Note: the PDK is modified. The flow below ran on IHP SG13G2 with a modified .lib file, in which the cells' delays, pin capacitances and power were randomly rescaled. The results are therefore not those of the original IHP SG13G2. The other PDK files (.lef, .gds, wire RC) are unchanged.

File: config.mk
export PLATFORM = ihp-sg13g2
export DESIGN_NAME = tiny_mips
export DESIGN_NICKNAME = d
export VERILOG_FILES = /design/src/rtl/tiny_mips_pkg.sv /design/src/rtl/tiny_mips_alu.sv /design/src/rtl/tiny_mips.sv
export SDC_FILE = /design/constraint.sdc
export NUM_CORES = 1
export LEC_CHECK = 0
export BUFFER_PORTS_ARGS = -buffer_cell sg13g2_buf_2
export CORE_MARGIN = 30
export CORE_UTILIZATION = 30
export DETAILED_ROUTE_END_ITERATION = 8
export GPL_TIMING_DRIVEN = 1
export LIB_FILES = /design/modified/sg13g2_stdcell_typ_1p20V_25C.lib
export REMOVE_ABC_BUFFERS = 1
export SLEW_MARGIN = 0
export SYNTH_ARGS = -nofsm -noshare
export SYNTH_HDL_FRONTEND = slang
export SYNTH_HIERARCHICAL = 1
export SYNTH_SLANG_ARGS = --single-unit
File: constraint.sdc
create_clock -name clk -period 3.9 [get_ports clk]
set_input_delay 0.585 -clock clk [delete_from_list [all_inputs] [get_ports clk]]
set_output_delay 0.585 -clock clk [all_outputs]
set_load 0.02 [all_outputs]
File: src/rtl/tiny_mips_pkg.sv
// Shared definitions for the TinyMIPS core: widths, instruction field positions,
// opcodes, FSM state encoding and small decode helpers.
// Build option: TINYMIPS_MUL_EN enables the MUL opcode (0010); otherwise it is a NOP.
package tiny_mips_pkg;

    localparam int unsigned DataW   = 16;
    localparam int unsigned NumRegs = 8;
    localparam int unsigned RegIdxW = 3;

    // Instruction field positions
    localparam int unsigned OpHi   = 15;
    localparam int unsigned OpLo   = 12;
    localparam int unsigned RaHi   = 11;
    localparam int unsigned RaLo   = 9;
    localparam int unsigned RbHi   = 8;
    localparam int unsigned RbLo   = 6;
    localparam int unsigned RcHi   = 5;
    localparam int unsigned RcLo   = 3;
    localparam int unsigned Imm6Hi = 5;
    localparam int unsigned Imm9Hi = 8;

    // Opcodes
    localparam logic [3:0] OpWait = 4'h0;
    localparam logic [3:0] OpAddi = 4'h1;
    localparam logic [3:0] OpMul  = 4'h2;
    localparam logic [3:0] OpAdd  = 4'h3;
    localparam logic [3:0] OpNand = 4'h4;
    localparam logic [3:0] OpSrl  = 4'h5;
    localparam logic [3:0] OpCp   = 4'h6;
    localparam logic [3:0] OpCpi  = 4'h7;
    localparam logic [3:0] OpBeq  = 4'h8;
    localparam logic [3:0] OpBlt  = 4'h9;
    localparam logic [3:0] OpLd   = 4'hA;
    localparam logic [3:0] OpSt   = 4'hB;

    typedef enum logic [1:0] {
        StFetch  = 2'd0,
        StDecode = 2'd1,
        StExec   = 2'd2,
        StMem    = 2'd3
    } state_t;

    function automatic logic [DataW-1:0] sext6(input logic [5:0] v);
        return {{(DataW - 6){v[5]}}, v};
    endfunction

    // Opcodes whose EXEC cycle writes the ALU result into rA
    function automatic logic writes_rf(input logic [3:0] op);
        case (op)
            OpAddi, OpAdd, OpNand, OpSrl, OpCp, OpCpi: return 1'b1;
`ifdef TINYMIPS_MUL_EN
            OpMul: return 1'b1;
`endif
            default: return 1'b0;
        endcase
    endfunction

endpackage

File: src/rtl/tiny_mips_alu.sv
// Combinational ALU for the TinyMIPS core: arithmetic/logic result and branch decision.
// Build option: TINYMIPS_MUL_EN adds the 16x16 multiplier for opcode 0010.
module tiny_mips_alu
    import tiny_mips_pkg::*;
(
    input  logic [3:0]       op_i,
    input  logic [DataW-1:0] a_i,
    input  logic [DataW-1:0] b_i,
    input  logic [DataW-1:0] imm_i,
    output logic [DataW-1:0] result_o,
    output logic             taken_o
);

    // Decode opcode into a result word and a branch-taken flag
    always_comb begin
        result_o = '0;
        taken_o  = 1'b0;
        case (op_i)
            OpAddi: result_o = a_i + imm_i;
`ifdef TINYMIPS_MUL_EN
            OpMul:  result_o = a_i * b_i;
`endif
            OpAdd:  result_o = a_i + b_i;
            OpNand: result_o = ~(a_i & b_i);
            OpSrl:  result_o = a_i >> b_i[3:0];
            OpCp:   result_o = a_i;
            OpCpi:  result_o = imm_i;
            OpBeq:  taken_o  = (a_i == b_i);
            OpBlt:  taken_o  = (a_i < b_i);
            default: ;
        endcase
    end

endmodule

File: src/rtl/tiny_mips.sv
// TinyMIPS multicycle core: FETCH/DECODE/EXEC/MEM FSM, PC, IR and an 8x16 register
// file sharing one synchronous single-port RAM for instructions and data.
// Build option: TINYMIPS_MUL_EN enables MUL (see tiny_mips_alu / tiny_mips_pkg).
module tiny_mips
    import tiny_mips_pkg::*;
#(
    parameter int unsigned SIZE = 8
) (
    input  logic             clk,
    input  logic             rst,
    input  logic [DataW-1:0] data_fromRAM,
    output logic             wrEn,
    output logic [SIZE-1:0]  addr_toRAM,
    output logic [DataW-1:0] data_toRAM
);

    state_t           st, st_d;
    logic [SIZE-1:0]  PC, pc_d;
    logic [DataW-1:0] ir_q, ir_d;
    logic [DataW-1:0] RF [0:NumRegs-1];

    logic               rf_we;
    logic [RegIdxW-1:0] rf_waddr;
    logic [DataW-1:0]   rf_wdata;

    logic [3:0]         op;
    logic [RegIdxW-1:0] ra, rb, rc;
    logic [DataW-1:0]   imm6_sx, imm9_zx;
    logic               is_branch;
    logic [DataW-1:0]   alu_a, alu_b, alu_imm, alu_res;
    logic               alu_taken;
    logic [SIZE-1:0]    mem_addr, pc_inc, pc_br;

    assign op        = ir_q[OpHi:OpLo];
    assign ra        = ir_q[RaHi:RaLo];
    assign rb        = ir_q[RbHi:RbLo];
    assign rc        = ir_q[RcHi:RcLo];
    assign imm6_sx   = sext6(ir_q[Imm6Hi:0]);
    assign imm9_zx   = {{(DataW - 9){1'b0}}, ir_q[Imm9Hi:0]};
    assign is_branch = (op == OpBeq) || (op == OpBlt);

    // Branches compare rA/rB; everything else operates on rB/rC
    assign alu_a   = is_branch ? RF[ra] : RF[rb];
    assign alu_b   = is_branch ? RF[rb] : RF[rc];
    assign alu_imm = (op == OpCpi) ? imm9_zx : imm6_sx;

    // Effective address uses only the low byte of rB
    assign mem_addr = SIZE'({8'h00, RF[rb][7:0]} + imm6_sx);
    assign pc_inc   = PC + SIZE'(1);
    assign pc_br    = PC + SIZE'(imm6_sx);

    tiny_mips_alu u_alu (
        .op_i     (op),
        .a_i      (alu_a),
        .b_i      (alu_b),
        .imm_i    (alu_imm),
        .result_o (alu_res),
        .taken_o  (alu_taken)
    );

    // State, PC, IR and register file updates; async reset clears everything
    always_ff @(posedge clk or posedge rst) begin
        if (rst) begin
            st   <= StFetch;
            PC   <= '0;
            ir_q <= '0;
            for (int i = 0; i < NumRegs; i++) begin
                RF[i] <= '0;
            end
        end else begin
            st   <= st_d;
            PC   <= pc_d;
            ir_q <= ir_d;
            if (rf_we) begin
                RF[rf_waddr] <= rf_wdata;
            end
        end
    end

    // Next-state logic and RAM-port outputs
    always_comb begin
        st_d       = st;
        pc_d       = PC;
        ir_d       = ir_q;
        rf_we      = 1'b0;
        rf_waddr   = ra;
        rf_wdata   = alu_res;
        wrEn       = 1'b0;
        addr_toRAM = PC;
        data_toRAM = '0;
        unique case (st)
            StFetch: begin
                st_d = StDecode;
            end
            StDecode: begin
                ir_d = data_fromRAM;
                st_d = StExec;
            end
            StExec: begin
                st_d = StFetch;
                pc_d = pc_inc;
                if (op == OpLd) begin
                    addr_toRAM = mem_addr;
                    pc_d       = PC;
                    st_d       = StMem;
                end else if (op == OpSt) begin
                    addr_toRAM = mem_addr;
                    data_toRAM = RF[ra];
                    wrEn       = ~rst;
                end else if (ir_q == '0) begin
                    // WAIT: re-fetch the same word until memory changes it
                    pc_d = PC;
                end else if (is_branch) begin
                    if (alu_taken) begin
                        pc_d = pc_br;
                    end
                end else begin
                    rf_we = writes_rf(op);
                end
            end
            StMem: begin
                rf_we    = 1'b1;
                rf_wdata = data_fromRAM;
                pc_d     = pc_inc;
                st_d     = StFetch;
            end
        endcase
    end

endmodule

File: ihp-sg13g2_excerpts/config.mk
# Some lines of ihp-sg13g2/config.mk
# A value set with ?= is a default, which the design's own settings replace.
export DONT_USE_CELLS += \
sg13g2_lgcp_1 \
sg13g2_sighold \
sg13g2_slgcp_1 \
sg13g2_dfrbp_2
export MIN_ROUTING_LAYER    ?= Metal2
export MAX_ROUTING_LAYER    ?= Metal5
File: ihp-sg13g2_excerpts/tech.lef
# Some lines of ihp-sg13g2/lef/sg13g2_tech.lef
LAYER Metal1
  TYPE ROUTING ;
  DIRECTION HORIZONTAL ;
  PITCH 0.42 ;
  WIDTH 0.16 ;
END Metal1
LAYER Metal2
  TYPE ROUTING ;
  DIRECTION VERTICAL ;
  PITCH 0.48 ;
  WIDTH 0.20 ;
END Metal2
LAYER Metal3
  TYPE ROUTING ;
  DIRECTION HORIZONTAL ;
  PITCH 0.42 ;
  WIDTH 0.20 ;
END Metal3
LAYER Metal4
  TYPE ROUTING ;
  DIRECTION VERTICAL ;
  PITCH 0.48 ;
  WIDTH 0.20 ;
END Metal4
LAYER Metal5
  TYPE ROUTING ;
  DIRECTION HORIZONTAL ;
  PITCH 0.42 ;
  WIDTH 0.20 ;
END Metal5
# Some lines of ihp-sg13g2/lef/sg13g2_stdcell.lef
SITE CoreSite
  CLASS CORE ;
  SIZE 0.48 BY 3.78 ;
END CoreSite
File: ihp-sg13g2_excerpts/setRC.tcl
# Some lines of ihp-sg13g2/setRC.tcl
# Resistance in kohm and capacitance in pF, per um of wire. Final timing uses extracted values instead.
set_layer_rc -layer Metal2 -resistance 2.53519E-03 -capacitance 1.69121E-04
set_layer_rc -layer Metal3 -resistance 1.54329E-03 -capacitance 1.82832E-04
set_layer_rc -layer Metal4 -resistance 6.31424E-04 -capacitance 1.66454E-04
set_layer_rc -layer Metal5 -resistance 6.84051E-04 -capacitance 8.57431E-05
set_wire_rc -signal -resistance 2.07259E-03 -capacitance 1.73072E-04
set_wire_rc -clock -resistance 2.48603E-03 -capacitance 1.44812E-04
File: ihp-sg13g2_excerpts/modified/cells.lib
/* Modified .lib (not the original IHP SG13G2 values) */
/* An excerpt, not the whole library; the values are the modified ones that the flow read. It holds,
   for a selection of cell families, the type with the most instances after synthesis of run 1. Some
   cells of the worst setup path after synthesis of run 1 are included. Delay tables are given for
   some arcs of that path, cut to the rows and columns near its slews and loads. Of an arc's
   conditions, only those that set its delay on the path are kept. Further tables are examples, with
   their first few index points only. Everything else is left out. */
/* /design/modified/sg13g2_stdcell_typ_1p20V_25C.lib (modified) */
library (sg13g2_stdcell_typ_1p20V_25C) {
  delay_model : table_lookup;
  capacitive_load_unit (1,pf);
  leakage_power_unit : "1pW";
  time_unit : "1ns";
  voltage_unit : "1V";
  nom_voltage : 1.2;
  power_lut_template (POWER_7x7ds1) {
    variable_1 : input_transition_time;
    variable_2 : total_output_net_capacitance;
  }
  lu_table_template (TIMING_DELAY_7x7ds1) {
    variable_1 : input_net_transition;
    variable_2 : total_output_net_capacitance;
  }
  power_lut_template (passive_POWER_7x1ds1) {
    variable_1 : input_transition_time;
  }
  cell (sg13g2_a21oi_1) {
    area : 9.072;
    cell_leakage_power : 109.898;
    pin (Y) {
      direction : "output";
      function : "!((A1*A2)+B1)";
      max_capacitance : 0.3;
      timing () {
        related_pin : "B1";
        timing_sense : negative_unate;
        timing_type : combinational;
        when : "(A1 * !A2)";
        cell_rise (TIMING_DELAY_7x7ds1) {
          index_1 ("0.0186, 0.0966, 0.174");
          index_2 ("0.001, 0.0234");
          values ( \
            "0.0415967, 0.167209", \
            "0.0671857, 0.200332", \
            "0.082779, 0.23192" \
          );
        }
      }
    }
    pin (A1) {
      direction : "input";
      capacitance : 0.00352629;
    }
    pin (A2) {
      direction : "input";
      capacitance : 0.0035679;
    }
    pin (B1) {
      direction : "input";
      capacitance : 0.0033676;
    }
  }
  cell (sg13g2_and2_1) {
    area : 9.072;
    cell_leakage_power : 140.362;
    pin (X) {
      direction : "output";
      function : "(A*B)";
      max_capacitance : 0.3;
    }
    pin (A) {
      direction : "input";
      capacitance : 0.00277139;
    }
    pin (B) {
      direction : "input";
      capacitance : 0.00276437;
    }
  }
  cell (sg13g2_and3_1) {
    area : 12.7008;
    pin (X) {
      direction : "output";
      function : "(A*B*C)";
      max_capacitance : 0.3;
      timing () {
        related_pin : "A";
        timing_sense : positive_unate;
        timing_type : combinational;
        cell_fall (TIMING_DELAY_7x7ds1) {
          index_1 ("0.0186, 0.0966");
          index_2 ("0.001, 0.0234");
          values ( \
            "0.0536947, 0.10445", \
            "0.0845912, 0.136657" \
          );
        }
      }
    }
    pin (A) {
      direction : "input";
      capacitance : 0.00276393;
    }
    pin (B) {
      direction : "input";
      capacitance : 0.00274071;
    }
    pin (C) {
      direction : "input";
      capacitance : 0.0027495;
    }
  }
  cell (sg13g2_buf_1) {
    area : 7.2576;
    cell_leakage_power : 113.627;
    pin (X) {
      direction : "output";
      function : "A";
      max_capacitance : 0.3;
      timing () {
        related_pin : "A";
        timing_sense : positive_unate;
        timing_type : combinational;
        cell_fall (TIMING_DELAY_7x7ds1) {
          index_1 ("0.0186, 0.0966, 0.174");
          index_2 ("0.0234, 0.039");
          values ( \
            "0.0679713, 0.0899476", \
            "0.0895457, 0.111564", \
            "0.102982, 0.125069" \
          );
        }
      }
    }
    pin (A) {
      direction : "input";
      capacitance : 0.00185598;
    }
  }
  cell (sg13g2_dfrbpq_1) {
    area : 48.9888;
    cell_leakage_power : 428.833;
    pin (Q) {
      direction : "output";
      function : "IQ";
      max_capacitance : 0.3;
      timing () {
        related_pin : "CLK";
        timing_sense : non_unate;
        timing_type : rising_edge;
        cell_rise (TIMING_DELAY_7x7ds1) {
          index_1 ("0.0186, 0.0966");
          index_2 ("0.001, 0.0234");
          values ( \
            "0.148496, 0.210478", \
            "0.184189, 0.246717" \
          );
        }
      }
    }
    pin (CLK) {
      direction : "input";
      capacitance : 0.00332362;
      internal_power () {
        rise_power (passive_POWER_7x1ds1) {
          index_1 ("0.0186, 0.0966, 0.174");
          values ( \
            "0.0134771, 0.0130058, 0.013038" \
          );
        }
      }
    }
    pin (D) {
      direction : "input";
      capacitance : 0.00170354;
    }
    pin (RESET_B) {
      direction : "input";
      capacitance : 0.00610399;
    }
    ff (IQ,IQN) {
      clear : "RESET_B'";
      clocked_on : "CLK";
      next_state : "D";
    }
  }
  cell (sg13g2_inv_1) {
    area : 5.4432;
    cell_leakage_power : 60.4831;
    pin (Y) {
      direction : "output";
      function : "!(A)";
      max_capacitance : 0.3;
      timing () {
        related_pin : "A";
        timing_sense : negative_unate;
        timing_type : combinational;
        cell_rise (TIMING_DELAY_7x7ds1) {
          index_1 ("0.0186, 0.0966, 0.174");
          index_2 ("0.001, 0.0234");
          values ( \
            "0.0141896, 0.0585789", \
            "0.027485, 0.0878915", \
            "0.0341269, 0.111111" \
          );
        }
      }
    }
    pin (A) {
      direction : "input";
      capacitance : 0.00321154;
    }
  }
  cell (sg13g2_mux4_1) {
    area : 38.1024;
    cell_leakage_power : 697.463;
    pin (X) {
      direction : "output";
      function : "(A0*(!S0*!S1))+(A1*(S0*!S1))+(A2*(!S0*S1))+(A3*(S0*S1))";
      max_capacitance : 0.3;
      timing () {
        related_pin : "S0";
        timing_sense : negative_unate;
        timing_type : combinational;
        when : "(A2 * !A3 * S1)";
        cell_fall (TIMING_DELAY_7x7ds1) {
          index_1 ("0.174, 0.3294");
          index_2 ("0.001, 0.0234");
          values ( \
            "0.173989, 0.228068", \
            "0.198888, 0.252839" \
          );
        }
      }
      internal_power () {
        related_pin : "S1";
        rise_power (POWER_7x7ds1) {
          index_1 ("0.0186, 0.0966, 0.174");
          index_2 ("0.001, 0.0234, 0.039");
          values ( \
            "0.00773393, 0.0080451, 0.00809262", \
            "0.00803906, 0.00841596, 0.00844071", \
            "0.00832189, 0.00860696, 0.00868184" \
          );
        }
      }
    }
    pin (A0) {
      direction : "input";
      capacitance : 0.00319976;
    }
    pin (A1) {
      direction : "input";
      capacitance : 0.0031737;
    }
    pin (A2) {
      direction : "input";
      capacitance : 0.00319821;
    }
    pin (A3) {
      direction : "input";
      capacitance : 0.00326923;
    }
    pin (S0) {
      direction : "input";
      capacitance : 0.0094861;
    }
    pin (S1) {
      direction : "input";
      capacitance : 0.00577076;
    }
  }
  cell (sg13g2_nand2_1) {
    area : 7.2576;
    cell_leakage_power : 74.746;
    pin (Y) {
      direction : "output";
      function : "!(A*B)";
      max_capacitance : 0.3;
      timing () {
        related_pin : "B";
        timing_sense : negative_unate;
        timing_type : combinational;
        cell_fall (TIMING_DELAY_7x7ds1) {
          index_1 ("0.0186, 0.0966, 0.174, 0.3294");
          index_2 ("0.001, 0.0234");
          values ( \
            "0.0329572, 0.120485", \
            "0.0561127, 0.155156", \
            "0.0695329, 0.184577", \
            "0.0867931, 0.232731" \
          );
        }
      }
    }
    pin (A) {
      direction : "input";
      capacitance : 0.00337654;
    }
    pin (B) {
      direction : "input";
      capacitance : 0.0034844;
    }
  }
  cell (sg13g2_nor2_1) {
    area : 7.2576;
    cell_leakage_power : 64.6803;
    pin (Y) {
      direction : "output";
      function : "!(A+B)";
      max_capacitance : 0.3;
      timing () {
        related_pin : "A";
        timing_sense : negative_unate;
        timing_type : combinational;
        cell_rise (TIMING_DELAY_7x7ds1) {
          index_1 ("0.0186, 0.0966");
          index_2 ("0.001, 0.0234");
          values ( \
            "0.0423674, 0.174646", \
            "0.0662667, 0.20608" \
          );
        }
      }
    }
    pin (A) {
      direction : "input";
      capacitance : 0.00322312;
    }
    pin (B) {
      direction : "input";
      capacitance : 0.0030942;
    }
  }
  cell (sg13g2_o21ai_1) {
    area : 9.072;
    cell_leakage_power : 174.763;
    pin (Y) {
      direction : "output";
      function : "!((A1+A2)*B1)";
      max_capacitance : 0.3;
      timing () {
        related_pin : "A2";
        timing_sense : negative_unate;
        timing_type : combinational;
        cell_rise (TIMING_DELAY_7x7ds1) {
          index_1 ("0.0186, 0.0966");
          index_2 ("0.001, 0.0234");
          values ( \
            "0.0450325, 0.1666", \
            "0.067681, 0.194034" \
          );
        }
      }
      internal_power () {
        related_pin : "B1";
        rise_power (POWER_7x7ds1) {
          index_1 ("0.0186, 0.0966");
          index_2 ("0.001, 0.0234, 0.039");
          values ( \
            "0.00139817, 0.00182217, 0.00181587", \
            "0.00127155, 0.00162731, 0.00165948" \
          );
        }
      }
    }
    pin (A1) {
      direction : "input";
      capacitance : 0.00370871;
    }
    pin (A2) {
      direction : "input";
      capacitance : 0.00367466;
    }
    pin (B1) {
      direction : "input";
      capacitance : 0.00353059;
    }
  }
  cell (sg13g2_or2_1) {
    area : 9.072;
    cell_leakage_power : 132.129;
    pin (X) {
      direction : "output";
      function : "(A+B)";
      max_capacitance : 0.3;
      timing () {
        related_pin : "A";
        timing_sense : positive_unate;
        timing_type : combinational;
        cell_fall (TIMING_DELAY_7x7ds1) {
          index_1 ("0.0186, 0.0966");
          index_2 ("0.001, 0.0234");
          values ( \
            "0.0760372, 0.129048", \
            "0.100112, 0.153798" \
          );
        }
      }
    }
    pin (A) {
      direction : "input";
      capacitance : 0.0021725;
    }
    pin (B) {
      direction : "input";
      capacitance : 0.00202147;
    }
  }
  cell (sg13g2_xnor2_1) {
    area : 14.5152;
    cell_leakage_power : 272.674;
    pin (Y) {
      direction : "output";
      function : "!(A^B)";
      max_capacitance : 0.3;
      timing () {
        related_pin : "B";
        timing_sense : positive_unate;
        timing_type : combinational;
        when : "A";
        cell_fall (TIMING_DELAY_7x7ds1) {
          index_1 ("0.0186, 0.0966");
          index_2 ("0.001, 0.0234, 0.039");
          values ( \
            "0.0683429, 0.15503, 0.215471", \
            "0.0987601, 0.18774, 0.24839" \
          );
        }
      }
    }
    pin (A) {
      direction : "input";
      capacitance : 0.00528448;
    }
    pin (B) {
      direction : "input";
      capacitance : 0.00478301;
    }
  }
}
Results with the modified .lib:
# Use of the excerpt's cells after synthesis of run 1
# synth_cell_usage
cell_type,n,area_um2
nand2_1,211,1531.4
o21ai_1,208,1887.0
dfrbpq_1,154,7544.3
buf_1,134,972.5
a21oi_1,109,988.8
nor2_1,79,573.4
mux4_1,65,2476.7
and2_1,49,444.5
xnor2_1,43,624.2
inv_1,30,163.3
and3_1,12,152.4
or2_1,9,81.6
types not in the excerpt (27),382,4945.0
total,1485,22385.0

# Cell delays on the worst setup path before layout of run 1
# No wires, ideal clock.
# synth_launch
path_type,reg-to-reg
launch_clk_at_ns,0.0000
# synth_path_arcs
cell_type,pins,edges,in_slew_ns,fanout,load_pF,cell_delay_ns,t_out_ns
dfrbpq_1,CLK->Q,rise->rise,0.0000,3,0.0070,0.1566,0.1566
buf_1,A->X,rise->rise,0.0383,10,0.0616,0.1453,0.3019
buf_1,A->X,rise->rise,0.1626,10,0.1036,0.2464,0.5483
buf_1,A->X,rise->rise,0.2694,10,0.0996,0.2536,0.8019
mux4_1,S0->X,rise->fall,0.2595,1,0.0035,0.1937,0.9956
a21oi_1,A2->Y,fall->rise,0.0296,1,0.0039,0.0714,1.0670
o21ai_1,A2->Y,rise->fall,0.0564,4,0.0135,0.0818,1.1488
nand2b_1,B->Y,fall->rise,0.0789,1,0.0037,0.0523,1.2011
nand4_1,C->Y,rise->fall,0.0391,2,0.0064,0.1215,1.3226
a21oi_1,B1->Y,fall->rise,0.1062,1,0.0027,0.0791,1.4017
nand2b_1,A_N->Y,rise->rise,0.0600,2,0.0070,0.0822,1.4840
nor3_1,C->Y,rise->fall,0.0463,1,0.0035,0.0389,1.5229
o21ai_1,A2->Y,fall->rise,0.0385,1,0.0036,0.0652,1.5881
a21oi_1,A2->Y,rise->fall,0.0614,1,0.0035,0.0662,1.6543
o21ai_1,A2->Y,fall->rise,0.0425,1,0.0036,0.0664,1.7207
a21oi_1,A2->Y,rise->fall,0.0613,1,0.0022,0.0608,1.7815
or2_1,A->X,fall->fall,0.0360,2,0.0061,0.0935,1.8750
and3_1,A->X,fall->fall,0.0304,1,0.0018,0.0603,1.9353
buf_1,A->X,fall->fall,0.0178,10,0.0330,0.0812,2.0165
nor2_1,A->Y,fall->rise,0.0682,4,0.0144,0.1392,2.1558
nand2_1,B->Y,rise->fall,0.1414,3,0.0095,0.1050,2.2608
nor3_1,C->Y,fall->rise,0.0733,1,0.0034,0.0956,2.3564
a221oi_1,C1->Y,rise->fall,0.0914,1,0.0048,0.0570,2.4133
xnor2_1,B->Y,fall->fall,0.0882,1,0.0017,0.0983,2.5117
# synth_capture
arrival_time_ns,2.5117
required_ns,3.7837
path_slack_ns,1.2721

Results with the modified .lib:
==> out/metrics.sh, run 1 <==
STATUS='complete, but fails checks'
FAILING_CHECKS='fanout limit'
NUMBER_OF_ANTENNA_VIOLATIONS_AT_THE_FIRST_CHECK_IN_GLOBAL_ROUTING=0
WELL_TAP_COUNT=0
YOSYSSEQAREASHARE_PCT=33.70
DETAIL_ROUTE.ITER0.VIOLATIONS=980
FINALCRITICALPERIOD_PS=3230
GLOBALPLACE.CONGESTION=0.4937
POST-DP-HPWL_UM=45150
INITIAL_STANDARD_CELL_UTILIZATION_OF_THE_CORE_PCT=30.17
PLACEMENTROWS=72
SYNTH_CELL_TYPE_COUNT=39
DIE-HEIGHT_UM=333.2
GLOBAL_ROUTE_WIRE_LENGTH_BEFORE_REPAIR_UM=86420
ROUTED_WIRELENGTH_UM=57260
LARGEST_NET_DEGREE_AT_THE_START_OF_GLOBAL_ROUTING=17
TIMING.CRITICAL_PATH.ARRIVAL_PS=3310
TIMING.REG2REG.WORST_PATH_DEPTH=19
WORST-SETUP-PATH-TYPE='reg2reg'
RR_ENDPOINT='RF[76]'
SYNTH-SEQ-CELLS=154
R2R_START='ir_q[9]'
CTS-ROOT-BUF='buf_8'
POSTCTSHOLDBUFS=0
LAYOUT_COMMONEST_CELL='nand2_1'
ROUTE.METAL3.WL_UM=26940
CRITPATHCAPTURE='RF[76]'
GRT_REMAINING_OVERFLOW=0
CLOCK_SINKS=154
FINAL_CRITICAL_PATH_SETUP_SLACK_PS=669.6
SETUP_REPAIR_AFTER_GLOBAL_ROUTING_MISSED_ITS_MARGIN='false'
CLK_LATENCY_PS=220
CTS_BUFFERS=49
SYNTHFLOPTYPE='dfrbpq_1'
POST_CTS.RESIZED_INSTANCES=0
FINALHOLDVIOLATIONS=0
SYNTH.AVG_CELL_AREA_SQ_UM=15.08
FMAX_GHz=0.3096
NUMPORTBUFFERS=42
IO_PINS=43
HP_CLASS='reg2reg'
CTS_TREE='done'
SETUP_VIOLATIONS=0
CRITICAL_PATH_PEAK_FANOUT=8
NUMBER_OF_VIAS_AFTER_DETAILED_ROUTING=12224
DRCVIOLATIONCOUNT=0
CRIT_PATH_END_KIND='register'
SLEW-LIMIT-HEADROOM_PCT=76.67
ANT_NETS=0
CTS_POST_SETUP_BUFFERS_INSERTED=0
PERIOD_SHARE_PCT=82.83
NUMBER_OF_WARNINGS_REPORTED_IN_THE_YOSYS_SYNTHESIS_LOG=4
REGISTER_TO_REGISTER_SETUP_SLACK_PS=670
CP.REQUIRED_PS=3980
DRV.MAX_CAP_VIOLATION_COUNT=0
TRACK_USAGE_PCT=6.579
REPORT.FINAL.SLEW_VIOL_COUNT=0
POST-PLACE-CELLS=1548
SYNTHCELLS=1485
HTREEDEPTH=5
DETAIL_ROUTE.WIRELENGTH.METAL2_UM=26050
SETUP-TNS-FINAL_PS=0
SYN_AREA_SQ_UM=22390
STDCELL_COUNT=1603
POST_ROUTE_CELLS_DRIVE_ABOVE_1_SHARE_PCT=6.800
FLOORPLAN.DIE.WIDTH_UM=333.2
CORE_AREA_SQ_UM=74200
NFILLCELLS=4908
DETAILEDROUTE.FIRSTPASSITERATIONCOUNT=5
DIE-AREA_SQ_UM=111000
MAX_FANOUT_VIOLATION_COUNT=1
NETS=1617
CLOCK_PATH_BUFFERS=3
SYN_TO_FINAL_GROWTH_PCT=8.445
TIMING.CRITICAL_PATH.FROM='ir_q[9]'
COUNT_OF_INSERTED_ANTENNA_DIODE_CELLS=0
ROUTE.DETAILED.WL_PER_INST_UM=35.72
DETAILROUTE.WIRELENGTH.METAL4_UM=4163
WORST-SLEW-PIN-TRANSITION_PS=584.9
PRE_CTS_SETUP_SLACK_PS=765.2
FINAL.SETUP_SKEW_PS=14.78
TYPE_OF_ORIGIN_OF_THE_CRITICAL_PATH='register'
VIA_COUNT_OF_THE_FIRST_GLOBAL_ROUTING_PASS=11906
FINAL_CELL_MIX='nand2_1 (211), o21ai_1 (208), buf_1 (172), dfrbpq_1 (154), a21oi_1 (109)'
CTS.CLK_SLEW.WORST_PATHS_PS=20
ROUTE.DETAILED.VIAS_PER_INST=7.626
-- registers in the layout, indices dropped and copies added, names as in the netlist --
| signal | count |
|---|---|
| st | 2 |
| ir_q | 16 |
| PC | 8 |
| RF | 128 |
-- kinds of logic after synthesis --
group           after synthesis  share of synthesized area [%]
xor+xnor                     56                          3.631
compound gates              453                          20.23
simple gates                507                          19.52
flops                       154                          33.70
buf+inv                     185                          6.590
mux                         130                          16.33
-- stage by stage --
step	hold WS [ps]	utilization (%)	cell area (sq um)
after floorplan	266.9	-	21080
after global placement	279.9	30.65	22740
after detailed placement	286.0	30.65	22740
after CTS	290.8	32.72	24280
after global routing	311.3	32.72	24280
final	292.6	32.72	24280
-- worst max-delay path, stage by stage, from the launching register on --
cell and delay [ps]:
dfrbpq_1 220, inv_1 70, nor3_1 330, buf_1 170
a22oi_1 100, and4_1 130, a21oi_1 260, buf_1 140
and3_1 140, a21o_1 100, a221oi_1 90, or4_1 240
a21oi_2 140, or3_1 130, a221oi_1 100, nor2_2 100
nor4_1 60, or4_1 170, a21oi_1 320, o21ai_1 110
-- final cells by class --
type                       count  area (sq um)  area share, %
clock buffer                  49          1504          6.195
clock inverter                 6         32.66         0.1345
inverter                      30         163.3         0.6726
multi-input combinational   1146         13370          55.06
sequential                   154          7544          31.07
timing repair buffer         218          1666          6.860
-- synthesized netlist by cell type (2+ instances only) --
| library cell | count | area share, % |
|---|---|---|
| nor2_1 | 79 | 2.6 |
| nand4_1 | 18 | 0.88 |
| a221oi_1 | 29 | 1.9 |
| o21ai_1 | 208 | 8.4 |
| nand2_1 | 211 | 6.8 |
| buf_1 | 134 | 4.3 |
| nand3_1 | 22 | 0.89 |
| buf_2 | 10 | 0.41 |
| a21o_1 | 26 | 1.5 |
| dfrbpq_1 | 154 | 34 |
| nor4_1 | 8 | 0.39 |
| nor2_2 | 2 | 0.097 |
| buf_16 | 2 | 0.41 |
| a21oi_2 | 5 | 0.32 |
| nor2b_2 | 2 | 0.11 |
| xor2_1 | 13 | 0.84 |
| or3_1 | 4 | 0.23 |
| and4_1 | 19 | 1.2 |
| nand2b_1 | 24 | 0.97 |
| mux4_1 | 65 | 11 |
| buf_4 | 6 | 0.39 |
| and3_1 | 12 | 0.68 |
| inv_1 | 30 | 0.73 |
| mux2_1 | 65 | 5.3 |
| xnor2_1 | 43 | 2.8 |
| or2_1 | 9 | 0.36 |
| nor2b_1 | 21 | 0.85 |
| buf_8 | 3 | 0.32 |
| or4_1 | 6 | 0.39 |
| a21oi_1 | 109 | 4.4 |
| nor3_1 | 13 | 0.53 |
| nand3b_1 | 4 | 0.23 |
| and2_1 | 49 | 2.0 |
| a22oi_1 | 75 | 3.6 |
-- layer usage --
| metal | share of wire, % | vias up | track usage, % |
|---|---|---|---|
| Metal4 | 7.3 | 14 | 0.3521 |
| Metal3 | 47 | 600 | 11.16 |
| Metal1 | - | 5764 | - |
| Metal2 | 45 | 5846 | 15.18 |
| Metal5 | 0.20 | - | 0.03358 |
-- worst min-delay path by stage --
stage,startpoint,end,slack [ps],cells past startpoint
final,RF[93],RF[93],290,2
after global routing,RF[93],RF[93],310,2
after CTS,RF[93],RF[93],290,2
after detailed placement,RF[93],RF[93],290,2
after global placement,RF[28],RF[28],280,2
after floorplan,RF[100],RF[100],270,2
Power of run 1 is not shown: default switching activity piles up to over one toggle a cycle in this logic, so the estimate is an artifact.
==> inputs of run 2 (changes only) <==
Clock period 3.9 ns to 3.2 ns, I/O delays scaled along.
Results with the modified .lib:
==> run 2 against run 1 <==
- the flow still finishes with violations (fanout limit)
- first-iteration DRC count shrank 0.51%
- flip-flop and latch count unchanged
- routed wire length rose by 2.3%
- largest cell class unchanged
- maximum frequency grew 8.1%
- worst hold slack better by 5.3 ps
==> out/metrics.sh, run 2 (synthesis results as in run 1) <==
STATUS='complete, but fails checks'
FAILING_CHECKS='fanout limit'
NUMBER_OF_ANTENNA_VIOLATIONS_AT_THE_FIRST_CHECK_IN_GLOBAL_ROUTING=0
CLOCK_PATH_BUFFERS=3
LARGEST-REGISTER='RF'
DRV.MAX_CAP_VIOLATION_COUNT=0
CTS.CLK_SLEW.WORST_PATHS_PS=20
DETAIL_ROUTE.ITER0.VIOLATIONS=975
DRCVIOLATIONCOUNT=0
WELL_TAP_COUNT=0
CTS_TREE='done'
CRIT_PATH_END_KIND='register'
GRT_REMAINING_OVERFLOW=0
BIGGESTREGSBYFLOPS='RF: 128 flops, ir_q: 16 flops, PC: 8 flops'
TIMING.CRITICAL_PATH.ARRIVAL_PS=3080
SETUP_REPAIR_AFTER_GLOBAL_ROUTING_MISSED_ITS_MARGIN='false'
VIA_COUNT_OF_THE_FIRST_GLOBAL_ROUTING_PASS=11995
REPORT.FINAL.SLEW_VIOL_COUNT=0
LARGEST_NET_DEGREE_AT_THE_START_OF_GLOBAL_ROUTING=17
HTREEDEPTH=5
INITIAL_STANDARD_CELL_UTILIZATION_OF_THE_CORE_PCT=30.17
WORST-SLEW-PIN-TRANSITION_PS=519.6
ANT_NETS=0
DIE-AREA_SQ_UM=111000
CLOCK_SINKS=154
NUMPORTBUFFERS=42
FLOORPLAN.DIE.WIDTH_UM=333.2
IO_PINS=43
SLEW-LIMIT-HEADROOM_PCT=79.28
CTS-ROOT-BUF='buf_8'
FINALCRITICALPERIOD_PS=2988
HP_CLASS='reg2reg'
FMAX_GHz=0.3347
FINAL.SETUP_SKEW_PS=11.77
COUNT_OF_INSERTED_ANTENNA_DIODE_CELLS=0
SYN_TO_FINAL_GROWTH_PCT=9.206
LARGEST_REG_FLOPS=128
ROUTE.DETAILED.VIAS_PER_INST=7.666
CTS_BUFFERS=49
FINAL_CRITICAL_PATH_SETUP_SLACK_PS=212.4
NFILLCELLS=4855
TYPE_OF_ORIGIN_OF_THE_CRITICAL_PATH='register'
LAYOUT_COMMONEST_CELL='nand2_1'
ROUTE.DETAILED.WL_PER_INST_UM=36.07
CP.REQUIRED_PS=3290
DIE-HEIGHT_UM=333.2
SETUP_VIOLATIONS=0
CORE_AREA_SQ_UM=74200
REGISTER_TO_REGISTER_SETUP_SLACK_PS=210
POST_ROUTE_CELLS_DRIVE_ABOVE_1_SHARE_PCT=7.143
TRACK_USAGE_PCT=6.718
MAX_FANOUT_VIOLATION_COUNT=1
PERIOD_SHARE_PCT=93.36
FINALHOLDVIOLATIONS=0
GLOBAL_ROUTE_WIRE_LENGTH_BEFORE_REPAIR_UM=87870
DETAILEDROUTE.FIRSTPASSITERATIONCOUNT=6
NETS=1638
FINAL_CELL_MIX='nand2_1 (211), o21ai_1 (208), buf_1 (187), dfrbpq_1 (154), a21oi_1 (109)'
GLOBALPLACE.CONGESTION=0.4989
CRITICAL_PATH_PEAK_FANOUT=8
PLACEMENTROWS=72
CTS_POST_SETUP_BUFFERS_INSERTED=0
POST-DP-HPWL_UM=46380
PRE_CTS_SETUP_SLACK_PS=231.0
WORST-SETUP-PATH-TYPE='reg2reg'
ROUTED_WIRELENGTH_UM=58580
CLK_LATENCY_PS=210
NUMBER_OF_VIAS_AFTER_DETAILED_ROUTING=12449
[run 2: changes by cell type in the layout (fill, tap and decap cells not counted)]
cell	previous run	this run
nor3_2	0	1
buf_1	172	187
buf_2	46	52
nor3_1	13	12
[run 2: worst paths after layout]
path | to | cells past startpoint | startpoint
setup / recovery | PC[6] | 23 | ir_q[11]
setup reg to reg | PC[6] | 23 | ir_q[11]
hold / removal | PC[3] | 1 | PC[3]
min in group asynchronous | RF[55] | 2 | rst
hold reg to reg | PC[3] | 1 | PC[3]
max in group asynchronous | RF[63] | 7 | rst
[run 2: layout make-up]
type | instances | area [sq um] | area share, %
Timing Repair Buffer | 239 | 1829 | 7.481
Clock inverter | 6 | 32.66 | 0.1336
Multi-Input combinational cell | 1146 | 13380 | 54.71
Sequential cell | 154 | 7544 | 30.86
Inverter | 30 | 163.3 | 0.6679
Clock buffer | 49 | 1504 | 6.152
[run 2: critical path, cell delays in order (launching register included)]
cell and delay, ps:
dfrbpq_1 220, nor2b_1 150, and2_1 150, buf_1 150, a22oi_1 100, and4_1 130
a21oi_1 180, xnor2_1 130, nand4_1 180, a21oi_1 100, nand2b_1 100, nor3_1 40
o21ai_1 90, a21oi_1 70, o21ai_1 80, a21oi_1 80, or2_1 120, and3_1 90
buf_1 100, nor2_1 180, nand2_1 130, nor3_1 120, a221oi_1 70, xnor2_1 110
[run 2: per-stage QoR]
| stage | util (%) | area [sq um] | instances | hold WS (ps) | setup TNS, ps |
|---|---|---|---|---|---|
| after floorplan | - | 21080 | 1330 | 266.9 | -232610 |
| after global placement | 30.87 | 22910 | 1569 | 283.4 | 0 |
| after CTS | 32.94 | 24440 | 1624 | 297.8 | 0 |
| final | 32.95 | 24450 | 1624 | 297.9 | 0 |
| after detailed placement | 30.87 | 22910 | 1569 | 293.2 | 0 |
| after global routing | 32.95 | 24450 | 1624 | 308.7 | 0 |
[run 2: layer usage]
metal	vias up	track usage [%]	wire (um)
Metal3	646	11.26	27110
Metal1	5815	-	-
Metal5	-	0	146
Metal2	5958	15.94	27580
Metal4	30	0.1136	3742
[run 2: timing repair]
item	CTS	global route
endpoints found under the setup margin	0	16
gates resized for setup	0	1
hold buffers	0	0
Power of run 2 is left out for the same reason.
==> inputs of run 3 (changes only) <==
Settings changed: RECOVER_POWER set to 50.
Results with the modified .lib:
==> run 3 against run 2 <==
- the run still ends with fanout limit unresolved
- non-clock buffer count unchanged
- clock skew about the same
- via count about the same
- first-iteration DRC count unchanged
- global-route usage unchanged
- critical path type unchanged
- flip-flop and latch count unchanged
- die area unchanged
- register-to-register slack about the same
- core utilization about the same
- final area about the same
- final cell count unchanged
- worst hold slack unchanged
==> out/metrics.sh, run 3 (synthesis results as in run 1) <==
HP_CLASS='reg2reg'
FMAX_GHz=0.3343
TIMING.HOLD.WORST_PATH_DEPTH=1
CTS_TREE='done'
NUMBER_OF_ANTENNA_VIOLATIONS_AT_THE_FIRST_CHECK_IN_GLOBAL_ROUTING=0
CTS_BUFFERS=49
ANT_NETS=0
DRV.MAX_CAP_VIOLATION_COUNT=0
POSTCTSHOLDBUFS=0
CTS.CLK_SLEW.WORST_PATHS_PS=20
IO_PINS=43
FINAL_CELL_MIX='nand2_1 (211), o21ai_1 (208), buf_1 (188), dfrbpq_1 (154), a21oi_1 (109)'
FAILING_CHECKS='fanout limit'
DIE-AREA_SQ_UM=111000
CORE_AREA_SQ_UM=74200
PERIOD_SHARE_PCT=93.47
HTREEDEPTH=5
DETAILEDROUTE.FIRSTPASSITERATIONCOUNT=5
STDCELL_COUNT=1624
CLK_LATENCY_PS=210
R2R_START='ir_q[11]'
FINALHOLDVIOLATIONS=0
SETUP_REPAIR_AFTER_GLOBAL_ROUTING_MISSED_ITS_MARGIN='false'
FINAL_UTIL_PCT=32.95
BIGGESTREGSBYFLOPS='RF: 128 flops, ir_q: 16 flops, PC: 8 flops'
DETAIL_ROUTE.WIRELENGTH.METAL2_UM=27610
CTS-ROOT-BUF='buf_8'
FLOORPLAN.DIE.WIDTH_UM=333.2
DRCVIOLATIONCOUNT=0
CLOCK_PATH_BUFFERS=3
REPORT.FINAL.SLEW_VIOL_COUNT=0
CRITICAL_PATH_PEAK_FANOUT=8
FINALCRITICALPERIOD_PS=2991
TYPE_OF_ORIGIN_OF_THE_CRITICAL_PATH='register'
DETAILROUTE.WIRELENGTH.METAL4_UM=3720
STATUS='complete, but fails checks'
ROUTE.METAL3.WL_UM=27130
ROUTE.DETAILED.VIAS_PER_INST=7.661
POST-DP-HPWL_UM=46380
GLOBALPLACE.CONGESTION=0.4989
NUMBER_OF_VIAS_AFTER_DETAILED_ROUTING=12441
GRT_REMAINING_OVERFLOW=0
PLACEMENTROWS=72
NUMPORTBUFFERS=42
CP.REQUIRED_PS=3290
WORST-SLEW-PIN-TRANSITION_PS=519.2
POST-PLACE-CELLS=1569
MAX_FANOUT_VIOLATION_COUNT=1
SYN_TO_FINAL_GROWTH_PCT=9.198
CRIT_PATH_END_KIND='register'
REGISTER_TO_REGISTER_SETUP_SLACK_PS=210
DIE-HEIGHT_UM=333.2
LARGEST_NET_DEGREE_AT_THE_START_OF_GLOBAL_ROUTING=17
ROUTED_WIRELENGTH_UM=58590
FINAL_WORST_HOLD_SLACK_PS=297.9
WORST-SETUP-PATH-TYPE='reg2reg'
INITIAL_STANDARD_CELL_UTILIZATION_OF_THE_CORE_PCT=30.17
RR_ENDPOINT='PC[6]'
TOP_LAYER_USED='Metal5'
TIMING.REG2REG.WORST_PATH_DEPTH=23
NETS=1638
LARGEST_REG_FLOPS=128
SETUP-TNS-FINAL_PS=0
WELL_TAP_COUNT=0
CTS_POST_SETUP_BUFFERS_INSERTED=0
SETUP_VIOLATIONS=0
TIMING.CRITICAL_PATH.ARRIVAL_PS=3080
TRACK_USAGE_PCT=6.718
HOLDCRITSTARTPOINT='PC[3]'
POST_ROUTE_CELLS_DRIVE_ABOVE_1_SHARE_PCT=7.081
GLOBAL_ROUTE_WIRE_LENGTH_BEFORE_REPAIR_UM=87870
VIA_COUNT_OF_THE_FIRST_GLOBAL_ROUTING_PASS=11995
FINAL.SETUP_SKEW_PS=11.83
CLOCK_SINKS=154
LARGEST-REGISTER='RF'
ROUTE.DETAILED.WL_PER_INST_UM=36.08
WORSTHOLDENDPOINT='PC[3]'
POST_CTS.RESIZED_INSTANCES=0
LAYOUT_COMMONEST_CELL='nand2_1'
DETAIL_ROUTE.ITER0.VIOLATIONS=975
COUNT_OF_INSERTED_ANTENNA_DIODE_CELLS=0
SLEW-LIMIT-HEADROOM_PCT=79.29
[run 3: changes by cell type in the layout (fill, tap and decap cells not counted)]
| cell | before | now |
|---|---|---|
| buf_1 | 187 | 188 |
| buf_2 | 52 | 51 |
[run 3: how the worst max path moves through the flow]
stage             start  endpoint  slack (ps)
2_1_floorplan  ir_q[13]   RF[108]       -2010
3_3_place_gp   ir_q[15]   RF[127]         300
6_report       ir_q[11]     PC[6]         210
4_1_cts        ir_q[15]    RF[15]         210
5_1_grt        ir_q[11]     PC[6]           9
3_5_place_dp   ir_q[15]    RF[15]         230
[run 3: layout make-up]
type                       count  area, sq um
clock inverter                 6        32.66
multi-input combinational   1146        13380
timing repair buffer         239         1827
clock buffer                  49         1504
inverter                      30        163.3
fill                        4854        49750
sequential                   154         7544
[run 3: metrics by stage]
| stage | instance area (sq um) | setup slack (ps) |
|---|---|---|
| finish | 24450 | 208.9 |
| CTS | 24440 | 209.9 |
| global placement | 22910 | 299.1 |
| detailed placement | 22910 | 231.0 |
| floorplan | 21080 | -2008 |
| global route | 24450 | 9.056 |
[run 3: layer usage]
metal	up-vias	GRT usage, %
Metal1	5815	-
Metal2	5955	15.94
Metal3	645	11.26
Metal4	26	0.1136
Metal5	-	0
[run 3: critical path, stage by stage (launching register included)]
cell and delay (ps):
dfrbpq_1 220, nor2b_1 150, and2_1 150, buf_1 150
a22oi_1 100, and4_1 130, a21oi_1 180, xnor2_1 130
nand4_1 180, a21oi_1 100, nand2b_1 100, nor3_1 40
o21ai_1 90, a21oi_1 70, o21ai_1 80, a21oi_1 80
or2_1 120, and3_1 90, buf_1 100, nor2_1 180
nand2_1 130, nor3_1 120, a221oi_1 70, xnor2_1 110
Power of run 3 is left out for the same reason.
